[src/rtl/meas_pkg.sv]
// Shared definitions for the strobe arbiter: one-hot FSM encoding, default channel count
// and the round-robin pointer wrap helper.
package meas_pkg;

    localparam int DEFAULT_N_CH = 4;

    typedef enum logic [2:0] {
        ST_IDLE       = 3'b001,
        ST_ISSUE      = 3'b010,
        ST_WAIT_VALID = 3'b100
    } arb_state_t;

    // Index following idx in a ring of n entries.
    function automatic int wrap_inc(input int idx, input int n);
        return (idx >= n - 1) ? 0 : idx + 1;
    endfunction

endpackage

[src/rtl/rr_pick.sv]
// Combinational round-robin selector: finds the first set pending bit starting at rr_ptr_i
// and wrapping around the channel ring.
module rr_pick
    import meas_pkg::*;
#(
    parameter int N_CH = DEFAULT_N_CH
) (
    input  logic [N_CH-1:0]         pending_i,
    input  logic [$clog2(N_CH)-1:0] rr_ptr_i,
    output logic                    found_o,
    output logic [$clog2(N_CH)-1:0] index_o
);

    localparam int GW = $clog2(N_CH);

    always_comb begin
        int j;
        found_o = 1'b0;
        index_o = '0;
        // Walk from the farthest offset back to rr_ptr so the nearest hit is written last.
        for (int k = N_CH - 1; k >= 0; k--) begin
            j = int'(rr_ptr_i) + k;
            if (j >= N_CH) begin
                j = j - N_CH;
            end
            if (pending_i[j]) begin
                found_o = 1'b1;
                index_o = GW'(j);
            end
        end
    end

endmodule

[src/rtl/stb_arbiter.sv]
// Round-robin arbiter sharing one strobe generator among N_CH channel controllers.
// Define STB_ARB_TIMEOUT_EN to add the WAIT_VALID watchdog and sticky timeout_o flag.
module stb_arbiter
    import meas_pkg::*;
#(
    parameter int N_CH           = DEFAULT_N_CH,
    parameter int TIMEOUT_CYCLES = 1024
) (
    input  logic                    clk_i,
    input  logic                    arst_i,
    input  logic                    en_i,
    input  logic [N_CH-1:0]         ch_stb_req_i,
    output logic [N_CH-1:0]         ch_stb_valid_o,
    output logic                    stb_req_o,
    input  logic                    stb_valid_i,
    output logic [$clog2(N_CH)-1:0] grant_id_o,
    output logic                    busy_o,
    output logic                    timeout_o
);

    localparam int GW = $clog2(N_CH);

    if (N_CH < 2 || N_CH > 16 || TIMEOUT_CYCLES < 1) begin : g_param_check
        $error("stb_arbiter: N_CH must be 2..16 and TIMEOUT_CYCLES at least 1");
    end

    arb_state_t        r_state;
    logic [N_CH-1:0]   r_pending;
    logic [GW-1:0]     r_rr_ptr;
    logic [GW-1:0]     r_grant;
    logic [N_CH-1:0]   r_ch_valid;

    logic              w_found;
    logic [GW-1:0]     w_pick;
    logic [N_CH-1:0]   w_grant_onehot;
    logic [N_CH-1:0]   w_clear;
    logic [N_CH-1:0]   w_pending_next;
    logic [GW-1:0]     w_rr_next;
    logic              w_expire;

    rr_pick #(
        .N_CH (N_CH)
    ) u_rr_pick (
        .pending_i (r_pending),
        .rr_ptr_i  (r_rr_ptr),
        .found_o   (w_found),
        .index_o   (w_pick)
    );

    assign w_grant_onehot = {{(N_CH-1){1'b0}}, 1'b1} << r_grant;
    assign w_clear        = (r_state == ST_ISSUE) ? w_grant_onehot : '0;
    // A fresh request in the issue cycle is ORed in after the clear, so it survives.
    assign w_pending_next = (r_pending & ~w_clear) | ch_stb_req_i;
    assign w_rr_next      = GW'(wrap_inc(int'(r_grant), N_CH));

`ifdef STB_ARB_TIMEOUT_EN
    localparam int WD_W = $clog2(TIMEOUT_CYCLES + 1);

    logic [WD_W-1:0] r_watchdog;
    logic            r_timeout;

    assign w_expire = (r_state == ST_WAIT_VALID) && !stb_valid_i &&
                      (r_watchdog == WD_W'(TIMEOUT_CYCLES - 1));

    always_ff @(posedge clk_i) begin
        if (!arst_i) begin
            r_watchdog <= '0;
            r_timeout  <= 1'b0;
        end else begin
            if (r_state == ST_WAIT_VALID && !stb_valid_i && !w_expire) begin
                r_watchdog <= r_watchdog + 1'b1;
            end else begin
                r_watchdog <= '0;
            end
            if (w_expire) begin
                r_timeout <= 1'b1;
            end
        end
    end

    assign timeout_o = r_timeout;
`else
    assign w_expire  = 1'b0;
    assign timeout_o = 1'b0;
`endif

    always_ff @(posedge clk_i) begin
        if (!arst_i) begin
            r_state    <= ST_IDLE;
            r_pending  <= '0;
            r_rr_ptr   <= '0;
            r_grant    <= '0;
            r_ch_valid <= '0;
        end else begin
            r_pending  <= w_pending_next;
            r_ch_valid <= '0;
            case (r_state)
                ST_IDLE: begin
                    if (en_i && w_found) begin
                        r_state <= ST_ISSUE;
                        r_grant <= w_pick;
                    end
                end
                ST_ISSUE: begin
                    r_state <= ST_WAIT_VALID;
                end
                ST_WAIT_VALID: begin
                    if (stb_valid_i) begin
                        r_state    <= ST_IDLE;
                        r_ch_valid <= w_grant_onehot;
                        r_rr_ptr   <= w_rr_next;
                    end else if (w_expire) begin
                        r_state  <= ST_IDLE;
                        r_rr_ptr <= w_rr_next;
                    end
                end
                default: begin
                    r_state <= ST_IDLE;
                end
            endcase
        end
    end

    assign stb_req_o      = (r_state == ST_ISSUE);
    assign busy_o         = (r_state != ST_IDLE);
    assign grant_id_o     = r_grant;
    assign ch_stb_valid_o = r_ch_valid;

endmodule

[config.mk]
export PLATFORM = asap7
export DESIGN_NAME = stb_arbiter
export DESIGN_NICKNAME = d
export VERILOG_FILES = /design/src/rtl/meas_pkg.sv /design/src/rtl/rr_pick.sv /design/src/rtl/stb_arbiter.sv
export SDC_FILE = /design/constraint.sdc
export NUM_CORES = 1
export LEC_CHECK = 0
export ABC_AREA = 0
export BUFFER_PORTS_ARGS = -buffer_cell BUFx2_ASAP7_75t_R
export CORE_MARGIN = 1.2
export CORE_UTILIZATION = 45
export CORNER = TC
export CTS_BUF_LIST = BUFx8_ASAP7_75t_R
export DETAILED_ROUTE_END_ITERATION = 10
export GPL_TIMING_DRIVEN = 1
export PLACE_DENSITY = 0.74
export SLEW_MARGIN = 10
export SYNTH_ARGS = -nofsm -noshare
export SYNTH_HDL_FRONTEND = slang
export SYNTH_SLANG_ARGS = --single-unit
[constraint.sdc]
# times in ps, capacitances in fF
create_clock -name clk_i -period 250 [get_ports clk_i]
set_input_delay 37.5 -clock clk_i [delete_from_list [all_inputs] [get_ports clk_i]]
set_output_delay 37.5 -clock clk_i [all_outputs]
set_load 10 [all_outputs]
==> results of run 1 <==
cell usage after synthesis (all sizes together), types with 3 or more instances:
library cell,number
AND3,7
AOI21,5
DFFHQN,15
NAND2,8
AND2,5
AO21,5
BUF,6
OR3,3
OA211,4
OA21,6
INV,14
power by group through the flow:
| stage | combinational, uW | clock [uW] | sequential, uW |
|---|---|---|---|
| detailed placement | 35.4 | 0 | 79.7 |
| global placement | 35.4 | 0 | 79.6 |
| floorplan | 28.9 | 0 | 79.8 |
| finish | 36.7 | 67.5 | 77.6 |
| CTS | 35.5 | 67.6 | 77.8 |
| global route | 38.3 | 71.1 | 77.7 |
area by class of cell:
class | count | area [um^2]
multi-input combinational | 54 | 5.31
sequential | 15 | 4.37
inverter | 14 | 0.627
timing repair buffer | 23 | 1.79
clock inverter | 1 | 0.0583
tie | 1 | 0.0437
clock buffer | 3 | 0.525
fill | 132 | 8.59
tap | 34 | 0.991
stage by stage:
stage          instances  hold WS (ps)  instance area [um^2]
2_1_floorplan         90          47.5                  10.9
3_3_place_gp         139          65.1                  12.9
3_5_place_dp         139          65.0                  12.9
4_1_cts              143          17.5                  13.5
5_1_grt              145          16.4                  13.7
6_report             145          17.3                  13.7
worst max-delay path, stage by stage (launching register included):
cell	delay [ps]
DFFHQNx1	64
INVx1	27
OR3x1	33
BUFx2	36
timing repair:
action                                 4_1_cts  5_1_grt
setup endpoints to repair                    1        1
endpoints found under the hold margin        0        0
setup buffers                                0        2
resized for setup                            1        0
flip-flops by register name (all words and copies together), names as in the netlist:
| signal | count |
|---|---|
| grant_id_o | 2 |
| r_state | 3 |
| r_rr_ptr | 2 |
| r_pending | 4 |
| ch_stb_valid_o | 4 |
worst paths after layout:
path	from	slack, ps	endpoint
max	r_state[2]	7	busy_o
min	ch_stb_req_i[2]	17	r_pending[2]
max reg2reg	r_state[1]	33	grant_id_o[1]
min reg2reg	grant_id_o[1]	81	ch_stb_valid_o[3]
per-layer routing:
metal	track usage, %	part of all wire (%)	wire, um
M7	0	0	0
M6	0	0	0
M5	2.75	5.3	10
M4	2.11	11	20
M3	9.02	45	86
M2	10.1	38	73
logic make-up (layout without fill, tap and decap cells):
family,after synthesis,after routing,share of synthesized area (%)
compound gates,24,24,23.8
buf+inv,20,41,10.7
flops,15,15,40.2
other cells,1,1,0.402
simple gates,30,30,24.9
==> results_dict.tcl, run 1 <==
set metrics [dict create \
    pre_cts_ws_ps 37.7 \
    wl_um 190 \
    worst_setup_path_start_kind "register" \
    io_buffers 15 \
    die-area_um2 53.6 \
    p_per_area_nw_per_um2 13200 \
    clockBufferDepth 2 \
    drt_iter0_drc 18 \
    cp_data_arrival_time_ps 205 \
    cts.sinks 15 \
    cellLeakagePower_uw 0.0119 \
    p_clk_share_pct 37.1 \
    num_io_pins 17 \
    ant_nets 0 \
    worstHoldPathType "input port to register" \
    dpl.hpwl_um 150 \
    tns_ps 0 \
    synthCells 90 \
    cts_tree "built" \
    cts.clk_slew.worst_paths_ps 14 \
    max_slew_margin_pct 79.2 \
    post-route-worst-setup-slack_ps 7.10 \
    crit_path_end_kind "output pin" \
    swShare_pct 27.0 \
    grt_usage_pct 4.86 \
    core-area_um2 22.3 \
    via_per_inst 5.56 \
    yosys.cell_types.count 22 \
    combPwrFrac_pct 20.2 \
    synth_warnings 1 \
    total_power_uw 182 \
    wl_per_cell_um 1.31 \
    r2r_cells 5 \
    synthesis.area_um2 10.9 \
    period_needed_ps 243 \
    p_int_uw 133 \
    synth_top_flop_cell "DFFHQNx1" \
    final_util_pct 61.5 \
    areaGrowthSynthToFinish_pct 26.0 \
    seqPwrFrac_pct 42.7 \
    synth_area_leaders "DFFHQNx1 (40%), NAND2x1 (6.4%), AND3x1 (5.6%)" \
    final_hold_viol_count 0 \
    finalSetupViolations 0 \
    syn-num-nets 98 \
    drv_cap 0 \
    final-max-slew-violation-count 0 \
    die-width_um 7.32 \
    fin_crit_sh_pct 97.2 \
    final_cell_mix "DFFHQNx1 (15), BUFx2 (15), INVx1 (13)" \
    root_buffer "BUFx8" \
    final_nets 120 \
    grt_max_degree 14 \
    htree_levels 1 \
    clk_latency_ps 44 \
    num_antenna_cells 0 \
    syn_area_per_cell_um2 0.121 \
    ctsHoldBuffers 0 \
    num_rows 17 \
    ys_ff_latch 15 \
    grt_pass1_vias 777 \
    critPathRequiredTime_ps 213 \
    cts_inserted_buffers 3 \
    grt_first_pass_wirelength_um 322 \
    drive_gt1_share_pct 40.5 \
    worstPathMaxFanout 5 \
    status "finished, final reports clean" \
    holdPathStages 2 \
    post-route-drc-count 0 \
    tightest_slew_ps 66.7 \
    overflow 0 \
    die_h_um 7.32 \
    gp_congestion 0.457 \
    ys_seq_area_share_pct 40.2 \
    synth-async-reset-ratio_pct 0 \
    synth.top_cell.area_share_pct 40.2 \
    initial_core_util_pct 48.8 \
    skew_ps 1.18 \
    vdd_drop_max_mv 4.70 \
    synth.largest_area_cell "DFFHQNx1" \
    fmax_ghz 4.12 \
    worstSetupPathType "register to output pin" \
    rsz0062_at_grt "no" \
    num_vias 806 \
    power.switching_uw 49.1 \
    firstDrtPassIters 2 \
]
(Power assumes the default switching activity.)
==> run 2, diff against run 1 <==
==> constraint.sdc (replaced) <==
# times in ps, capacitances in fF
create_clock -name clk_i -period 264 [get_ports clk_i]
set_input_delay 39.6 -clock clk_i [delete_from_list [all_inputs] [get_ports clk_i]]
set_output_delay 39.6 -clock clk_i [all_outputs]
set_load 10 [all_outputs]
==> results_dict.tcl, run 2 (synthesized netlist as in run 1, its figures left out) <==
set metrics [dict create \
    status "finished, final reports clean" \
    critPathRequiredTime_ps 224 \
    cts_setup_buffers 0 \
    num_antenna_cells 0 \
    cts.sinks 15 \
    num_rows 17 \
    clk_latency_ps 43 \
    worstPathMaxFanout 5 \
    finalNonFillerCells 141 \
    final_hold_viol_count 0 \
    num_io_pins 17 \
    final_util_pct 59.9 \
    htree_levels 1 \
    cellLeakagePower_uw 0.0113 \
    cts.clk_slew.worst_paths_ps 13 \
    dpl.cell_count 137 \
    die-area_um2 53.6 \
    overflow 0 \
    max_slew_margin_pct 79.4 \
    final_nets 116 \
    ctsResizeCount 0 \
    clockBufferDepth 2 \
    ctsHoldBuffers 0 \
    crit_path_end_kind "output pin" \
    wl_per_cell_um 1.35 \
    gp_congestion 0.452 \
    final_cell_mix "DFFHQNx1 (15), BUFx2 (15), INVx1 (14)" \
    post-route-drc-count 0 \
    cts_inserted_buffers 3 \
    final-max-slew-violation-count 0 \
    die_h_um 7.32 \
    vdd_drop_max_mv 7.64 \
    p_per_area_nw_per_um2 12600 \
    skew_ps 1.26 \
    period_needed_ps 253 \
    grt_pass1_vias 830 \
    wl_um 190 \
    rsz0062_at_grt "no" \
    firstDrtPassIters 2 \
    die-width_um 7.32 \
    core-area_um2 22.3 \
    areaGrowthSynthToFinish_pct 22.6 \
    dpl.hpwl_um 156 \
    tightest_slew_ps 66.0 \
    worstHoldPathType "input port to register" \
    grt_usage_pct 5.03 \
    initial_core_util_pct 48.8 \
    ant_nets 0 \
    cts_tree "built" \
    num_vias 793 \
    drive_gt1_share_pct 37.4 \
    worstSetupPathType "register to output pin" \
    grt_first_pass_wirelength_um 329 \
    tns_ps 0 \
    cp_data_arrival_time_ps 213 \
    worst_setup_path_start_kind "register" \
    io_buffers 15 \
    fillers 134 \
    grt_max_degree 14 \
    drt_iter0_drc 22 \
    fin_crit_sh_pct 95.8 \
    drv_cap 0 \
    finalSetupViolations 0 \
    root_buffer "BUFx8" \
    fmax_ghz 3.95 \
    via_per_inst 5.62 \
]
[run 2: cell count changes in the layout (fill, tap and decap cells not counted)]
cell,before,now
BUFx3,8,4
INVx1,13,14
INVx2,2,1
[run 2: worst paths after layout]
kind / endpoint / from / cells after the start / slack, ps
worst max-delay path: stb_req_o / r_state[1] / 3 / 11
worst min-delay path: r_pending[1] / ch_stb_req_i[1] / 2 / 20
worst max register to register: grant_id_o[0] / r_pending[3] / 4 / 51
worst min register to register: ch_stb_valid_o[3] / grant_id_o[1] / 2 / 80
[run 2: layout make-up]
type / instances / area [um^2] / area share [%]
Clock buffer: 3 / 0.525 / 3.93
Clock inverter: 1 / 0.0583 / 0.437
Inverter: 14 / 0.612 / 4.59
Multi-Input combinational cell: 54 / 5.31 / 39.7
Sequential cell: 15 / 4.37 / 32.8
Tap cell: 34 / 0.991 / 7.42
Tie cell: 1 / 0.0437 / 0.328
Timing Repair Buffer: 19 / 1.44 / 10.8
[run 2: stage by stage]
stage          instance area (um^2)  hold slack (ps)  setup slack, ps  total power [uW]
6_report                       13.4             20.5             11.0               169
5_1_grt                        13.4             19.9             4.08               174
4_1_cts                        13.4             20.0             10.6               169
3_5_place_dp                   12.8             67.3             46.7               108
3_3_place_gp                   12.8             67.0             48.8               108
2_1_floorplan                  10.9             49.6             17.7               103
[run 2: worst max-delay path, cell delays in order, from the launching register on]
cell and delay (ps):
DFFHQNx1 67, INVx1 30, AND3x1 32, BUFx2 40
[run 2: power by group]
part	internal (uW)	total [uW]	switching, uW
Combinational	13.4	31.8	18.4
Sequential	70.9	74.5	3.59
Clock	39.5	62.5	23.0
Total	124	169	45.0
[run 2: routing by layer]
metal,share of wire (%),routed length [um],global-route usage [%],up-vias
M7,0,0,0,-
M6,0,0,0,0
M5,3.7,7,1.58,0
M4,9.5,18,3.08,9
M3,48,91,9.83,43
M2,38,73,10.2,409
M1,-,-,-,332
==> run 3, diff against run 2 <==
--- a/config.mk
+++ b/config.mk
@@ -6,7 +6,7 @@
 export NUM_CORES = 1
 export LEC_CHECK = 0
 export ABC_AREA = 0
-export BUFFER_PORTS_ARGS = -buffer_cell BUFx2_ASAP7_75t_R
+export BUFFER_PORTS_ARGS = -buffer_cell BUFx4_ASAP7_75t_R
 export CORE_MARGIN = 1.2
 export CORE_UTILIZATION = 45
 export CORNER = TC
==> constraint.sdc (replaced) <==
# times in ps, capacitances in fF
create_clock -name clk_i -period 320 [get_ports clk_i]
set_input_delay 48 -clock clk_i [delete_from_list [all_inputs] [get_ports clk_i]]
set_output_delay 48 -clock clk_i [all_outputs]
set_load 10 [all_outputs]
==> results_dict.tcl, run 3 (synthesized netlist as in run 1, its figures left out) <==
set metrics [dict create \
    status "finished, final reports clean" \
    ctsResizeCount 0 \
    skew_ps 1.58 \
    post-route-worst-setup-slack_ps 34.7 \
    final-max-slew-violation-count 0 \
    drive_gt1_share_pct 35.0 \
    worstPathMaxFanout 5 \
    tightest_slew_ps 75.9 \
    grt_usage_pct 4.59 \
    grt_first_pass_wirelength_um 308 \
    crit_path_end_kind "output pin" \
    grt_pass1_vias 728 \
    cts.clk_slew.worst_paths_ps 13 \
    ant_nets 0 \
    cp_cell_sequence "INVx1, AND3x1, BUFx4" \
    wl_um 175 \
    die-area_um2 53.6 \
    drv_cap 0 \
    io_buffers 15 \
    cp.depth 3 \
    slowest_delay_ps 67 \
    worstSetupPathType "register to output pin" \
    fmax_ghz 3.51 \
    ctsHoldBuffers 0 \
    firstDrtPassIters 3 \
    cellLeakagePower_uw 0.0118 \
    regToRegStartpoint "r_pending[1]" \
    crit_slowest_cell "DFFHQNx1" \
    critPathLaunch "r_state[1]" \
    drt_iter0_drc 8 \
    num_vias 774 \
    final_hold_viol_count 0 \
    placed_cell_area_um2 12.9 \
    dpl.hpwl_um 143 \
    worst_setup_path_start_kind "register" \
    clk_latency_ps 43 \
    areaGrowthSynthToFinish_pct 23.4 \
    fin_crit_sh_pct 89.1 \
    num_io_pins 17 \
    die-width_um 7.32 \
    tns_ps 0 \
    clockBufferDepth 2 \
    via_per_inst 5.65 \
    grt_max_degree 14 \
    hp-start "ch_stb_req_i[2]" \
    num_rows 17 \
    htree_levels 1 \
    finalSetupViolations 0 \
    final_nets 112 \
    period_needed_ps 285 \
    max_slew_margin_pct 76.3 \
    rsz0062_at_grt "no" \
    fillers 122 \
    crit_family "buffers and inverters" \
    wl_per_cell_um 1.28 \
    r2r_cells 4 \
    pre_cts_ws_ps 84.0 \
    cts_inserted_buffers 3 \
    vdd_drop_max_mv 5.29 \
    post-route-drc-count 0 \
    holdPathStages 2 \
    overflow 0 \
    core-area_um2 22.3 \
    critPathRequiredTime_ps 272 \
    cts.sinks 15 \
    worstHoldPathType "input port to register" \
    seq_area_um2 4.37 \
    path_buf_inv 2 \
    root_buffer "BUFx8" \
    p_per_area_nw_per_um2 10400 \
    worst_hold_slack_ps 35.7 \
    total_power_uw 139 \
    initial_core_util_pct 48.8 \
    die_h_um 7.32 \
    final_cell_mix "DFFHQNx1 (15), BUFx4 (15), INVx1 (14)" \
    num_antenna_cells 0 \
    post-route-cell-area_um2 13.4 \
    gp_congestion 0.467 \
    cp_data_arrival_time_ps 237 \
    multi_input_area_um2 5.31 \
    cts_setup_buffers 0 \
    cts_tree "built" \
]
-- run 3: changes by cell type in the layout (fill, tap and decap cells not counted) --
cell / previous run / this run
BUFx3: 4 / 0
BUFx4: 0 / 15
BUFx2: 15 / 0
-- run 3: through the flow --
stage,instances,utilization (%)
final,137,60.3
after global routing,137,60.3
after CTS,137,60.3
after detailed placement,133,57.6
after global placement,133,57.6
after floorplan,90,-
-- run 3: layout make-up --
cell class,count,share of cell area [%]
timing repair buffer,15,11.4
multi-input combinational,54,39.5
clock inverter,1,0.434
tie,1,0.325
tap,34,7.38
inverter,14,4.56
sequential,15,32.5
clock buffer,3,3.90
-- run 3: per-layer routing --
metal | track usage (%) | up-vias | wire (um)
M7 | 0 | - | 0
M6 | 0 | 0 | 0
M5 | 1.83 | 0 | 7
M4 | 2.27 | 9 | 24
M3 | 8.71 | 54 | 80
M2 | 9.71 | 387 | 64
M1 | - | 324 | -
-- run 3: power by group --
group / switching [uW] / internal [uW]
clock network: 18.9 / 32.6
registers: 4.35 / 58.5
logic: 13.2 / 11.7
total: 36.5 / 103
-- run 3: path summary, 6_finish.rpt --
kind,endpoint,slack [ps]
worst max-delay path,stb_req_o,35
worst min-delay path,r_pending[2],36
worst max register to register,grant_id_o[1],88
worst min register to register,ch_stb_valid_o[3],81
